### src/rtl/fifo_push_gen.sv
// rtl/fifo_push_gen.sv - write-side FIFO traffic generator with burst/gap and drain delay
//
// Purpose:
//   Pushes a run-time number of words into a FIFO write port, honouring wfull
//   back-pressure. Data is either a Galois LFSR stream or an incrementing count.
//   In burst mode, idle gaps are inserted between bursts. After the last push, the
//   FSM waits DONE_DELAY cycles and then raises a sticky wr_done.
//
// Ports:
//   wclk        write-domain clock
//   wrst_n      synchronous active-low reset
//   start       start pulse, honoured in IDLE or DONE only
//   num_cmds    words to push (sampled on accepted start)
//   mode        00 LFSR, 01 burst LFSR, 10 incrementing, 11 as 00
//   burst_len   words per burst in mode 01 (0 acts as 1)
//   gap_len     idle cycles between bursts in mode 01
//   wfull       FIFO full flag
//   winc        FIFO write enable
//   wdata       FIFO write data (zero when winc is low)
//   busy        high in PUSH, GAP, DRAIN
//   wr_done     sticky completion flag
//   push_count  accepted pushes since the last start

module fifo_push_gen #(
  parameter int          DATA_WIDTH = 8,
  parameter int          CNT_WIDTH  = 16,
  parameter logic [31:0] LFSR_SEED  = 32'h0000_00A5,
  parameter int          DONE_DELAY = 10,
  parameter int          GAP_WIDTH  = 4
) (
  input  logic                  wclk,
  input  logic                  wrst_n,
  input  logic                  start,
  input  logic [CNT_WIDTH-1:0]  num_cmds,
  input  logic [1:0]            mode,
  input  logic [GAP_WIDTH-1:0]  burst_len,
  input  logic [GAP_WIDTH-1:0]  gap_len,
  input  logic                  wfull,
  output logic                  winc,
  output logic [DATA_WIDTH-1:0] wdata,
  output logic                  busy,
  output logic                  wr_done,
  output logic [CNT_WIDTH-1:0]  push_count
);

  typedef enum logic [2:0] {
    IDLE  = 3'd0,
    PUSH  = 3'd1,
    GAP   = 3'd2,
    DRAIN = 3'd3,
    DONE  = 3'd4
  } state_t;

  // x^32 + x^22 + x^2 + x + 1 in right-shifting Galois form
  localparam logic [31:0] LFSR_MASK = 32'h8020_0003;

  localparam int DRAIN_W = (DONE_DELAY > 1) ? $clog2(DONE_DELAY) : 1;
  localparam logic [DRAIN_W-1:0]   DRAIN_LAST = DRAIN_W'(DONE_DELAY - 1);
  localparam logic [CNT_WIDTH-1:0] CNT_ONE    = CNT_WIDTH'(1);
  localparam logic [GAP_WIDTH-1:0] GAP_ONE    = GAP_WIDTH'(1);
  localparam logic [DATA_WIDTH-1:0] DATA_ONE  = DATA_WIDTH'(1);

  state_t state, state_next;

  // Command parameters captured on an accepted start
  logic [CNT_WIDTH-1:0]  num_cmds_q;
  logic [1:0]            mode_q;
  logic [GAP_WIDTH-1:0]  burst_len_q;
  logic [GAP_WIDTH-1:0]  gap_len_q;

  // Datapath state
  logic [CNT_WIDTH-1:0]  push_count_q;
  logic [31:0]           lfsr;
  logic [DATA_WIDTH-1:0] inc_cnt;
  logic [GAP_WIDTH-1:0]  burst_cnt;
  logic [GAP_WIDTH-1:0]  gap_cnt;
  logic [DRAIN_W-1:0]    drain_cnt;

  // Combinational helpers
  logic                  start_ok;
  logic                  accept;
  logic                  last_push;
  logic                  burst_mode;
  logic                  incr_mode;
  logic [GAP_WIDTH-1:0]  burst_eff;
  logic                  burst_end;
  logic [DATA_WIDTH-1:0] word;
  logic [31:0]           lfsr_next;

  always_comb begin
    start_ok   = start && ((state == IDLE) || (state == DONE));
    accept     = (state == PUSH) && !wfull;
    last_push  = accept && ((push_count_q + CNT_ONE) == num_cmds_q);
    burst_mode = (mode_q == 2'b01);
    incr_mode  = (mode_q == 2'b10);
    // A zero burst length would otherwise never terminate a burst
    burst_eff  = (burst_len_q == '0) ? GAP_ONE : burst_len_q;
    burst_end  = accept && burst_mode && ((burst_cnt + GAP_ONE) == burst_eff);
    word       = incr_mode ? inc_cnt : lfsr[DATA_WIDTH-1:0];
    lfsr_next  = {1'b0, lfsr[31:1]} ^ (lfsr[0] ? LFSR_MASK : 32'h0);
  end

  // State register
  always_ff @(posedge wclk) begin
    if (!wrst_n) begin
      state <= IDLE;
    end else begin
      state <= state_next;
    end
  end

  // Next-state logic
  always_comb begin
    state_next = state;
    case (state)
      IDLE, DONE: begin
        if (start_ok) begin
          state_next = (num_cmds == '0) ? DRAIN : PUSH;
        end
      end
      PUSH: begin
        // Completion wins over a burst boundary so the final burst never gaps
        if (last_push) begin
          state_next = DRAIN;
        end else if (burst_end && (gap_len_q != '0)) begin
          state_next = GAP;
        end
      end
      GAP: begin
        if (gap_cnt == (gap_len_q - GAP_ONE)) begin
          state_next = PUSH;
        end
      end
      DRAIN: begin
        if (drain_cnt == DRAIN_LAST) begin
          state_next = DONE;
        end
      end
      default: state_next = IDLE;
    endcase
  end

  // Command capture and datapath counters
  always_ff @(posedge wclk) begin
    if (!wrst_n) begin
      num_cmds_q   <= '0;
      mode_q       <= 2'b00;
      burst_len_q  <= '0;
      gap_len_q    <= '0;
      push_count_q <= '0;
      lfsr         <= LFSR_SEED;
      inc_cnt      <= '0;
      burst_cnt    <= '0;
      gap_cnt      <= '0;
      drain_cnt    <= '0;
    end else if (start_ok) begin
      num_cmds_q   <= num_cmds;
      mode_q       <= mode;
      burst_len_q  <= burst_len;
      gap_len_q    <= gap_len;
      push_count_q <= '0;
      lfsr         <= LFSR_SEED;
      inc_cnt      <= '0;
      burst_cnt    <= '0;
      gap_cnt      <= '0;
      drain_cnt    <= '0;
    end else begin
      // Everything that tracks pushes advances only on an accepted push, so a
      // wfull stall freezes the data stream exactly where it was.
      if (accept) begin
        push_count_q <= push_count_q + CNT_ONE;
        lfsr         <= lfsr_next;
        inc_cnt      <= inc_cnt + DATA_ONE;
        if (burst_mode) begin
          burst_cnt <= burst_end ? '0 : (burst_cnt + GAP_ONE);
        end
      end
      gap_cnt   <= (state == GAP)   ? (gap_cnt + GAP_ONE) : '0;
      drain_cnt <= (state == DRAIN) ? (drain_cnt + DRAIN_W'(1)) : '0;
    end
  end

  // Outputs
  always_comb begin
    winc       = accept;
    wdata      = accept ? word : '0;
    busy       = (state == PUSH) || (state == GAP) || (state == DRAIN);
    wr_done    = (state == DONE);
    push_count = push_count_q;
  end

endmodule

### config.mk
export PLATFORM = ihp-sg13g2
export DESIGN_NAME = fifo_push_gen
export DESIGN_NICKNAME = d
export VERILOG_FILES = /design/src/rtl/fifo_push_gen.sv
export SDC_FILE = /design/constraint.sdc
export NUM_CORES = 1
export LEC_CHECK = 0
export ABC_AREA = 1
export CORE_UTILIZATION = 57
export CTS_BUF_LIST = sg13g2_buf_4 sg13g2_buf_8
export DETAILED_ROUTE_END_ITERATION = 16
export DONT_BUFFER_PORTS = 1
export PLACE_DENSITY_LB_ADDON = 0.1
export SLEW_MARGIN = 20
export SYNTH_ARGS = -nofsm -noshare
export SYNTH_HDL_FRONTEND = slang
export SYNTH_SLANG_ARGS = --single-unit
### constraint.sdc
create_clock -name wclk -period 1.89 [get_ports wclk]
set_input_delay 0.0945 -clock wclk [delete_from_list [all_inputs] [get_ports wclk]]
set_output_delay 0.0945 -clock wclk [all_outputs]
set_load 0.05 [all_outputs]
==> impl_metrics.json, run 1 <==
{
  "outcome": "finished with violations",
  "violations": "max-fanout violations, negative setup slack",
  "tap_cells": 0,
  "max_stage_delay_ps": 210,
  "cts_buffer_depth": 2,
  "synth_warnings": 1,
  "cp.arrival_ps": 2200,
  "die_h_um": 161,
  "boundaryPins": 57,
  "path_common_cell": "nand3_1",
  "drtPass1Iterations": 4,
  "insertion_delay_ps": 340,
  "core_area_um2": 15700,
  "layout_min_cycle_time_ps": 1970,
  "multi_input_area_um2": 3680,
  "layout_commonest_cell": "inv_1",
  "crit_cells": 17,
  "regToRegSetupSlack_ps": -80,
  "drc": 0,
  "dp.cells": 748,
  "drt-initial-drc-count": 218,
  "drv_fanout": 1,
  "n_antenna_cell": 0,
  "cts_tree": "done",
  "start_util": 0.578,
  "ir_worst_vdd_uv": 12000,
  "whs_path_depth": 4,
  "hp-class": "input pin to flop",
  "gp_congestion": 0.507,
  "synth.avg_cell_area_um2": 14.7,
  "crit_chain": "nand3_1, nor3_2, nand4_1, nor3_2, nand3_1, buf_2, nand2_2, nand3_1, nand2_1, nand3_1, nor2b_1, nand3_1, nand2_2, buf_1, nand3_1, nand2_1, nor2b_2",
  "cp-start-kind": "flop",
  "vias_per_cell": 5.30,
  "dpl_worst_slack_ps": -80.5,
  "cts_max_level": 4,
  "setup-violations-final": 3,
  "max_freq_mhz": 506,
  "vias": 4451,
  "antenna_found_initial": 0,
  "rows": 33,
  "fillers": 741,
  "fin_ws_ps": -84.5,
  "seq_area_frac_synth": 0.524,
  "synthCells": 617,
  "timing.rr.start": "push_count[0]",
  "final_nets": 857,
  "use_metal2": 0.241,
  "skew_ps": 9.71,
  "grt_pass1_wl_mm": 27.3,
  "layout_common_cells": "inv_1, tiehi, dfrbpq_1",
  "hold_viol": 0,
  "critPathMaxFanout": 4,
  "finalWirelength_mm": 16.8,
  "ys_ff_latch": 97,
  "rsz0062_at_grt": "yes",
  "ant_nets": 0,
  "post-route-util": 0.728,
  "clock-sinks": 97,
  "wl_per_cell_um": 20.0,
  "area_delta_synth_final_pct": 25.8,
  "numPortBuffers": 0,
  "relSlewSlack": 0.815,
  "slew_viol_final": 0,
  "reg2reg_depth": 17,
  "crit_required_ps": 2110,
  "worstMarginPinSlew_ps": 464,
  "endpoint_kind": "flop",
  "seq_area_um2": 4760,
  "crit_family": "simple AND/OR/NAND/NOR gates",
  "maxCapViolCount": 0,
  "grt_pass1_vias": 4490,
  "r2r-end": "state[2]",
  "cts_made_buffers": 17,
  "grt_max_degree": 21,
  "fin_crit_sh": 1.04,
  "grt_busiest_layer": "Metal2",
  "path_buf_inv": 2,
  "tns_ps": -237,
  "root_buffer": "buf_4",
  "drive_gt1_frac": 0.0917,
  "use_metal4": 0.00122,
  "criticalPathCategory": "flop to flop",
  "dieArea_um2": 26000,
  "grt-ovfl-total": 0,
  "syn_area_um2": 9070,
  "grt.total_usage": 0.0899,
  "p_leak_nw": 327,
  "startpoint": "push_count[0]",
  "final_cell_count_no_fill": 840,
  "power_per_cell_area_nw_per_um2": 527,
  "fp.dieW_um": 161,
  "clk_pin_slew_ps": 40,
  "hpwl_mm": 12.0,
  "slowest_stage": "dfrbpq_2",
  "crit_end": "state[2]",
  "yosysUniqueCellTypes": 23,
  "use_metal3": 0.131
}
[synthesized netlist by cell type]
cell / instances / area, um2
a21oi_1: 89 / 807
a221oi_1: 2 / 29.0
and2_1: 1 / 9.07
buf_1: 29 / 210
buf_8: 1 / 23.6
dfrbpq_1: 97 / 4750
inv_1: 91 / 495
nand2_1: 83 / 602
nand2_2: 4 / 43.5
nand2b_1: 8 / 72.6
nand3_1: 24 / 218
nand3b_1: 3 / 38.1
nand4_1: 10 / 109
nor2_1: 45 / 327
nor2b_1: 5 / 45.4
nor2b_2: 3 / 38.1
nor3_1: 16 / 145
nor3_2: 3 / 49.0
nor4_1: 1 / 10.9
o21ai_1: 78 / 708
tiehi: 1 / 7.26
xnor2_1: 15 / 218
xor2_1: 8 / 116
[worst register-to-register path: stages (launching register included)]
cell and delay [ps]:
dfrbpq_2 210, nand3_1 130, nor3_2 160, nand4_1 170, nor3_2 140, nand3_1 160
buf_2 130, nand2_2 30, nand3_1 80, nand2_1 50, nand3_1 90, nor2b_1 70
nand3_1 110, nand2_2 70, buf_1 90, nand3_1 70, nand2_1 70, nor2b_2 30
[area by class of cell]
cell class,count,area share
Sequential cell,97,0.417
Multi-Input combinational cell,398,0.322
Timing Repair Buffer,125,0.114
Tie cell,97,0.0617
Inverter,91,0.0436
Clock buffer,17,0.0343
Clock inverter,15,0.00715
[layer usage]
| layer | part of all wire | vias up | routed length, um |
|---|---|---|---|
| Metal3 | 0.41 | 65 | 6810 |
| Metal2 | 0.58 | 1964 | 9670 |
| Metal1 | - | 2422 | - |
| Metal5 | 0 | - | 0 |
| Metal4 | 0.019 | 0 | 316 |
[repair_timing]
item	4_1_cts	5_1_grt
endpoints found under the setup margin	11	18
resized for setup	10	34
setup buffers	27	4
hold buffers	32	0
pin swaps	13	12
endpoints found under the hold margin	37	0
[state kept, by name, summed over array words and instances (netlist names)]
name / cells
burst_cnt: 4
burst_len_q: 4
drain_cnt: 4
gap_cnt: 4
gap_len_q: 4
inc_cnt: 8
lfsr: 32
mode_q: 2
num_cmds_q: 16
push_count: 16
state: 3
[logic make-up after synthesis]
group,after synthesis,synth area share
AOI/OAI and AO/OA,169,0.170
buffers and inverters,121,0.0804
DFF,97,0.524
other,1,0.000800
and+or+nand+nor,206,0.188
xor gates and xnor gates,23,0.0368
[worst min-delay path by stage]
stage               startpoint      endpoint
finish                  wrst_n       lfsr[8]
global route            wrst_n       lfsr[8]
CTS                     wrst_n  burst_cnt[0]
detailed placement      wrst_n  gap_len_q[2]
global placement        wrst_n  gap_len_q[1]
floorplan           gap_len[1]  gap_len_q[1]
[stage by stage]
step	power [W]	cell area [um2]	hold WS (ps)
after floorplan	0.00430	9780	194
after global placement	0.00454	10000	194
after detailed placement	0.00458	10000	197
after CTS	0.00594	11200	42.2
after global routing	0.00631	11400	24.0
final	0.00601	11400	39.3
[power by group]
part	internal (W)	switching, W
Sequential	0.00324	0.000182
Combinational	0.000569	0.000841
Clock	0.000662	0.000521
Total	0.00447	0.00154
Power figures use the tool's default switching activity.
==> run 2: changes to the inputs <==
--- a/config.mk
+++ b/config.mk
@@ -6,8 +6,8 @@
 export NUM_CORES = 1
 export LEC_CHECK = 0
 export ABC_AREA = 1
-export CORE_UTILIZATION = 57
-export CTS_BUF_LIST = sg13g2_buf_4 sg13g2_buf_8
+export CORE_UTILIZATION = 56
+export CTS_BUF_LIST = sg13g2_buf_4 sg13g2_buf_8 sg13g2_buf_16
 export DETAILED_ROUTE_END_ITERATION = 16
 export DONT_BUFFER_PORTS = 1
 export PLACE_DENSITY_LB_ADDON = 0.1
==> run 2 against run 1 <==
  * The flow finishes with violations (negative hold slack, max-fanout violations, negative setup slack)
  * Total power is 13% higher
  * Register-to-register slack hardly changed
  * Non-clock buffer count is 4 lower
  * Wire length is 1.0% higher
  * Final area is 3.6% higher
  * Sequential power hardly changed
  * Utilization is 2.0 points higher
  * Worst setup slack better by 7.2 ps
  * Critical path type unchanged
  * Highest routed layer unchanged
==> impl_metrics.json, run 2 (synthesized netlist as in run 1, its figures left out) <==
{
  "outcome": "finished with violations",
  "violations": "negative hold slack, max-fanout violations, negative setup slack",
  "root_buffer": "buf_4",
  "numPortBuffers": 0,
  "core_area_um2": 15800,
  "fin_ws_ps": -77.2,
  "wl_metal4_um": 551,
  "tap_cells": 0,
  "start_util": 0.574,
  "drv_fanout": 1,
  "metal3_length_mm": 6.73,
  "area_delta_synth_final_pct": 30.3,
  "die_h_um": 162,
  "n_antenna_cell": 0,
  "insertion_delay_ps": 460,
  "worst_hold_slack_ps": -267,
  "critPathMaxFanout": 4,
  "cp-start-kind": "flop",
  "post-route-util": 0.748,
  "fp.dieW_um": 162,
  "finalWirelength_mm": 17.0,
  "crit_required_ps": 2230,
  "top_layer": "Metal4",
  "drc": 0,
  "rsz0062_at_grt": "yes",
  "dpl_worst_slack_ps": -86.5,
  "p_leak_nw": 325,
  "dieArea_um2": 26300,
  "grt_max_degree": 33,
  "hold_viol": 10,
  "rows": 33,
  "gp_congestion": 0.514,
  "antenna_found_initial": 0,
  "relSlewSlack": 0.804,
  "wl_per_cell_um": 20.3,
  "regMostFlops": "lfsr",
  "criticalPathCategory": "flop to flop",
  "grt_pass1_vias": 4462,
  "ir_worst_vdd_uv": 13700,
  "drive_gt1_frac": 0.102,
  "final_nets": 853,
  "fin_crit_sh": 1.04,
  "vias": 4442,
  "grt.total_usage": 0.0895,
  "cp.arrival_ps": 2310,
  "layout_common_cells": "inv_1, tiehi, dfrbpq_1",
  "layout_commonest_cell": "inv_1",
  "max_freq_mhz": 508,
  "worstMarginPinSlew_ps": 492,
  "cts_max_level": 4,
  "vias_per_cell": 5.31,
  "clock-sinks": 97,
  "cts_buffer_depth": 2,
  "endpoint_kind": "flop",
  "drtPass1Iterations": 4,
  "boundaryPins": 57,
  "drt-metal2-wl_mm": 9.69,
  "ant_nets": 0,
  "hp-class": "input pin to flop",
  "hpwl_mm": 12.2,
  "layout_min_cycle_time_ps": 1970,
  "maxCapViolCount": 0,
  "largest_reg_flops": 32,
  "drt-initial-drc-count": 235,
  "cts_made_buffers": 17,
  "grt_pass1_wl_mm": 27.3,
  "slew_viol_final": 0,
  "skew_ps": 5.16,
  "setup-violations-final": 3,
  "clk_pin_slew_ps": 40,
  "grt-ovfl-total": 0,
  "power_per_cell_area_nw_per_um2": 573,
  "cts_tree": "done"
}
-- run 2: final cells by class --
class	instances	area, um2
clock inverters	15	81.6
flip-flops and latches	97	4760
fillers	702	3980
multi-input cells	398	3700
repair buffers	121	1330
tie cells	97	704
clock buffers	17	740
inverters	91	506
-- run 2: per-layer routing --
metal	track usage	vias up
Metal1	-	2413
Metal3	0.129	92
Metal5	0	-
Metal4	0.00138	0
Metal2	0.241	1937
-- run 2: worst paths after layout --
| kind | slack, ps | to | cells past startpoint | start |
|---|---|---|---|---|
| setup / recovery | -80 | state[2] | 18 | push_count[3] |
| hold / removal | -270 | num_cmds_q[9] | 2 | wrst_n |
| setup reg to reg | -80 | state[2] | 18 | push_count[3] |
| hold reg to reg | 290 | drain_cnt[0] | 1 | drain_cnt[0] |
-- run 2: critical path: stages, from the launching register on --
cell and delay (ps):
dfrbpq_1 210, inv_1 110, nor3_2 140, nand4_1 110, buf_2 110, nor3_2 110, nand3_1 110, buf_4 110
buf_2 80, nand2_1 30, nand3_1 90, nand2_1 50, nand3_1 90, nor2b_1 70, nand3_1 120, nand2_2 80
nand2_2 90, nand2_2 50, nor2b_2 90
-- run 2: per-stage QoR --
| step | setup TNS, ps | hold slack [ps] | power, W | instances | area [um2] |
|---|---|---|---|---|---|
| finish | -227 | -267 | 0.00677 | 836 | 11800 |
| global route | -776 | -265 | 0.00707 | 836 | 11800 |
| CTS | -180 | -263 | 0.00670 | 824 | 11500 |
| detailed placement | -252 | 201 | 0.00460 | 751 | 10100 |
| global placement | -180 | 196 | 0.00455 | 751 | 10100 |
| floorplan | -230 | 194 | 0.00430 | 713 | 9780 |
-- run 2: what timing repair did --
item / CTS / global route
gates resized for setup: 6 / 43
endpoints found under the setup margin: 9 / 26
setup buffers: 6 / 7
endpoints found under the hold margin: 42 / 10
pin swaps: 7 / 15
hold buffers: 35 / 5
-- run 2: power breakdown --
| group | internal (W) | switching [W] | total (W) |
|---|---|---|---|
| Clock | 0.00132 | 0.000642 | 0.00196 |
| Combinational | 0.000567 | 0.000817 | 0.00138 |
| Sequential | 0.00324 | 0.000190 | 0.00343 |
==> run 3: changes to the inputs <==
--- a/config.mk
+++ b/config.mk
@@ -5,7 +5,7 @@
 export SDC_FILE = /design/constraint.sdc
 export NUM_CORES = 1
 export LEC_CHECK = 0
-export ABC_AREA = 1
+export ABC_CLOCK_PERIOD_IN_PS = 1890
 export CORE_UTILIZATION = 56
 export CTS_BUF_LIST = sg13g2_buf_4 sg13g2_buf_8 sg13g2_buf_16
 export DETAILED_ROUTE_END_ITERATION = 16
==> run 3 against run 2 <==
  * The run ends with max-fanout violations unresolved
  * Critical endpoint is now wdata[1]
  * Clock power about the same
  * Sequential power shrank 14%
  * Sequential cell count is the same
  * Critical path depth down 13
  * First-iteration DRC count increased by 6.0%
==> impl_metrics.json, run 3 <==
{
  "regMostFlops": "lfsr",
  "drive_gt1_frac": 0.0375,
  "fin_ws_ps": 135,
  "dp.cells": 708,
  "hpwl_mm": 12.2,
  "n_antenna_cell": 0,
  "synth_ff_type": "dfrbpq_1",
  "layout_common_cells": "nand2_1, dfrbpq_1, tiehi",
  "ir_worst_vdd_uv": 9120,
  "drv_fanout": 1,
  "gp_congestion": 0.505,
  "vias_per_cell": 5.71,
  "slowest_stage": "a21oi_1",
  "stdcell_area_um2": 12000,
  "power_switching_w": 0.00113,
  "synth_common_cells": "nand2_1, dfrbpq_1, a21oi_1, nor2_1, nand3_1",
  "synth_most_common_cell": "nand2_1",
  "slew_viol_final": 0,
  "largest_reg_flops": 32,
  "yosysUniqueCellTypes": 35,
  "vias": 4565,
  "syn_area_um2": 9510,
  "crit_family": "simple AND/OR/NAND/NOR gates",
  "final_cell_count_no_fill": 800,
  "final_nets": 817,
  "layout_min_cycle_time_ps": 1750,
  "worstMarginPinSlew_ps": 472,
  "cts_tree": "done",
  "fin_crit_sh": 0.928,
  "synthCells": 607,
  "dpl_cell_area_um2": 10200,
  "hp-class": "input pin to flop",
  "insertion_delay_ps": 460,
  "p_leak_nw": 375,
  "die_h_um": 165,
  "numPortBuffers": 0,
  "seq_area_um2": 4750,
  "clk_pin_slew_ps": 40,
  "ys_ff_latch": 97,
  "outcome": "finished with violations",
  "synth_top_area_cell": "dfrbpq_1",
  "total_power_w": 0.00564,
  "criticalPathCategory": "flop to primary output",
  "grt_pass1_wl_mm": 27.9,
  "crit_chain": "nor2_2, nand2_2, or2_2, buf_1, a21oi_1",
  "cp-start-kind": "flop",
  "rsz0062_at_grt": "no",
  "yosysTopAreaCellShare": 0.500,
  "synth_area_leaders": "dfrbpq_1, nand2_1, a21oi_1",
  "violations": "max-fanout violations",
  "cts_made_buffers": 17,
  "seq_power_share": 0.526,
  "tap_cells": 0,
  "ant_nets": 0,
  "fillers": 721,
  "cp.arrival_ps": 1660,
  "core_area_um2": 16700,
  "hold_viol": 0,
  "multi_input_area_um2": 4250,
  "skew_ps": 2.91,
  "grt_pass1_vias": 4489,
  "power_per_cell_area_nw_per_um2": 471,
  "synth.avg_cell_area_um2": 15.7,
  "seq_area_frac_synth": 0.500,
  "dpl_worst_slack_ps": 338,
  "pwr-share-comb": 0.128,
  "critPathMaxFanout": 8,
  "drt-initial-drc-count": 249,
  "dieArea_um2": 27300,
  "drc": 0,
  "grt.total_usage": 0.0885,
  "clkPwrFrac": 0.346,
  "p_int_w": 0.00451,
  "grt-ovfl-total": 0,
  "drtPass1Iterations": 4,
  "cts_max_level": 4,
  "cts_buffer_depth": 2,
  "fp.dieW_um": 165,
  "endpoint_kind": "primary output",
  "area_delta_synth_final_pct": 26.0,
  "boundaryPins": 57,
  "wl_per_cell_um": 21.7,
  "path_buf_inv": 1,
  "switching_share": 0.200,
  "antenna_found_initial": 0,
  "grt_max_degree": 32,
  "finalWirelength_mm": 17.4,
  "layout_commonest_cell": "nand2_1",
  "crit_required_ps": 1800,
  "max_stage_delay_ps": 400,
  "start_util": 0.571,
  "tns_ps": 0,
  "synth_warnings": 1,
  "setup-violations-final": 0,
  "clock-sinks": 97,
  "root_buffer": "buf_4",
  "max_freq_mhz": 570,
  "maxCapViolCount": 0,
  "relSlewSlack": 0.812,
  "rows": 34
}
## run 3: changes by cell type after synthesis, moves of 8 or more
cell and change:
xnor2_1 +13, a21oi_1 -17, inv_1 -78, nor4_1 +8, o21ai_1 -65, nand3_1 +16
nand2_1 +47, xor2_1 +19
## run 3: cell families (layout without fill, tap and decap cells)
| kind of cell | after synthesis | after routing | share of synthesized area |
|---|---|---|---|
| flops | 97 | 97 | 0.500 |
| mux | 4 | 4 | 0.00763 |
| simple gates | 295 | 295 | 0.262 |
| other cells | 1 | 97 | 0.000763 |
| xor+xnor | 55 | 55 | 0.0839 |
| buf+inv | 61 | 158 | 0.0534 |
| compound gates | 94 | 94 | 0.0923 |
## run 3: per-layer routing
layer | vias to the layer above | global-route usage | wire [um]
Metal1 | 2374 | - | -
Metal2 | 2048 | 0.233 | 9500
Metal3 | 143 | 0.131 | 7090
Metal4 | 0 | 0.00169 | 808
Metal5 | - | 0 | 0
## run 3: what timing repair did
action	CTS	global route
gates resized for setup	0	4
hold buffers	59	1
setup buffers	0	0
endpoints found under the hold margin	50	1
endpoints found under the setup margin	0	7
## run 3: through the flow
| stage | utilization | hold slack [ps] |
|---|---|---|
| after floorplan | - | 198 |
| after global placement | 0.611 | 207 |
| after detailed placement | 0.611 | 208 |
| after CTS | 0.718 | 41.7 |
| after global routing | 0.719 | 50.5 |
| final | 0.719 | 41.5 |
## run 3: final cells by class
| class | instances | area share |
|---|---|---|
| Clock inverter | 15 | 0.00681 |
| Sequential cell | 97 | 0.397 |
| Multi-Input combinational cell | 448 | 0.355 |
| Timing Repair Buffer | 112 | 0.114 |
| Tie cell | 97 | 0.0588 |
| Inverter | 14 | 0.00681 |
| Clock buffer | 17 | 0.0618 |
## run 3: path summary, 6_finish.rpt
kind         slack [ps]     start             to  cells past startpoint
max                 140  state[1]       wdata[1]                      5
min                  40     start       state[0]                      4
max reg2reg         180  state[1]  num_cmds_q[1]                      6
min reg2reg         290  lfsr[11]       lfsr[10]                      2
## run 3: tightest hold or removal path, stage by stage
cell      delay, ps
o21ai_1         100
a221oi_1        130
or2_1            80
a21oi_1          60
## run 3: power by group through the flow
stage	clock network, W	logic (W)	registers (W)
after global routing	0.00206	0.000795	0.00297
after floorplan	0	0.000470	0.00297
after CTS	0.00198	0.000695	0.00296
after global placement	0	0.000563	0.00299
final	0.00195	0.000724	0.00296
after detailed placement	0	0.000573	0.00300
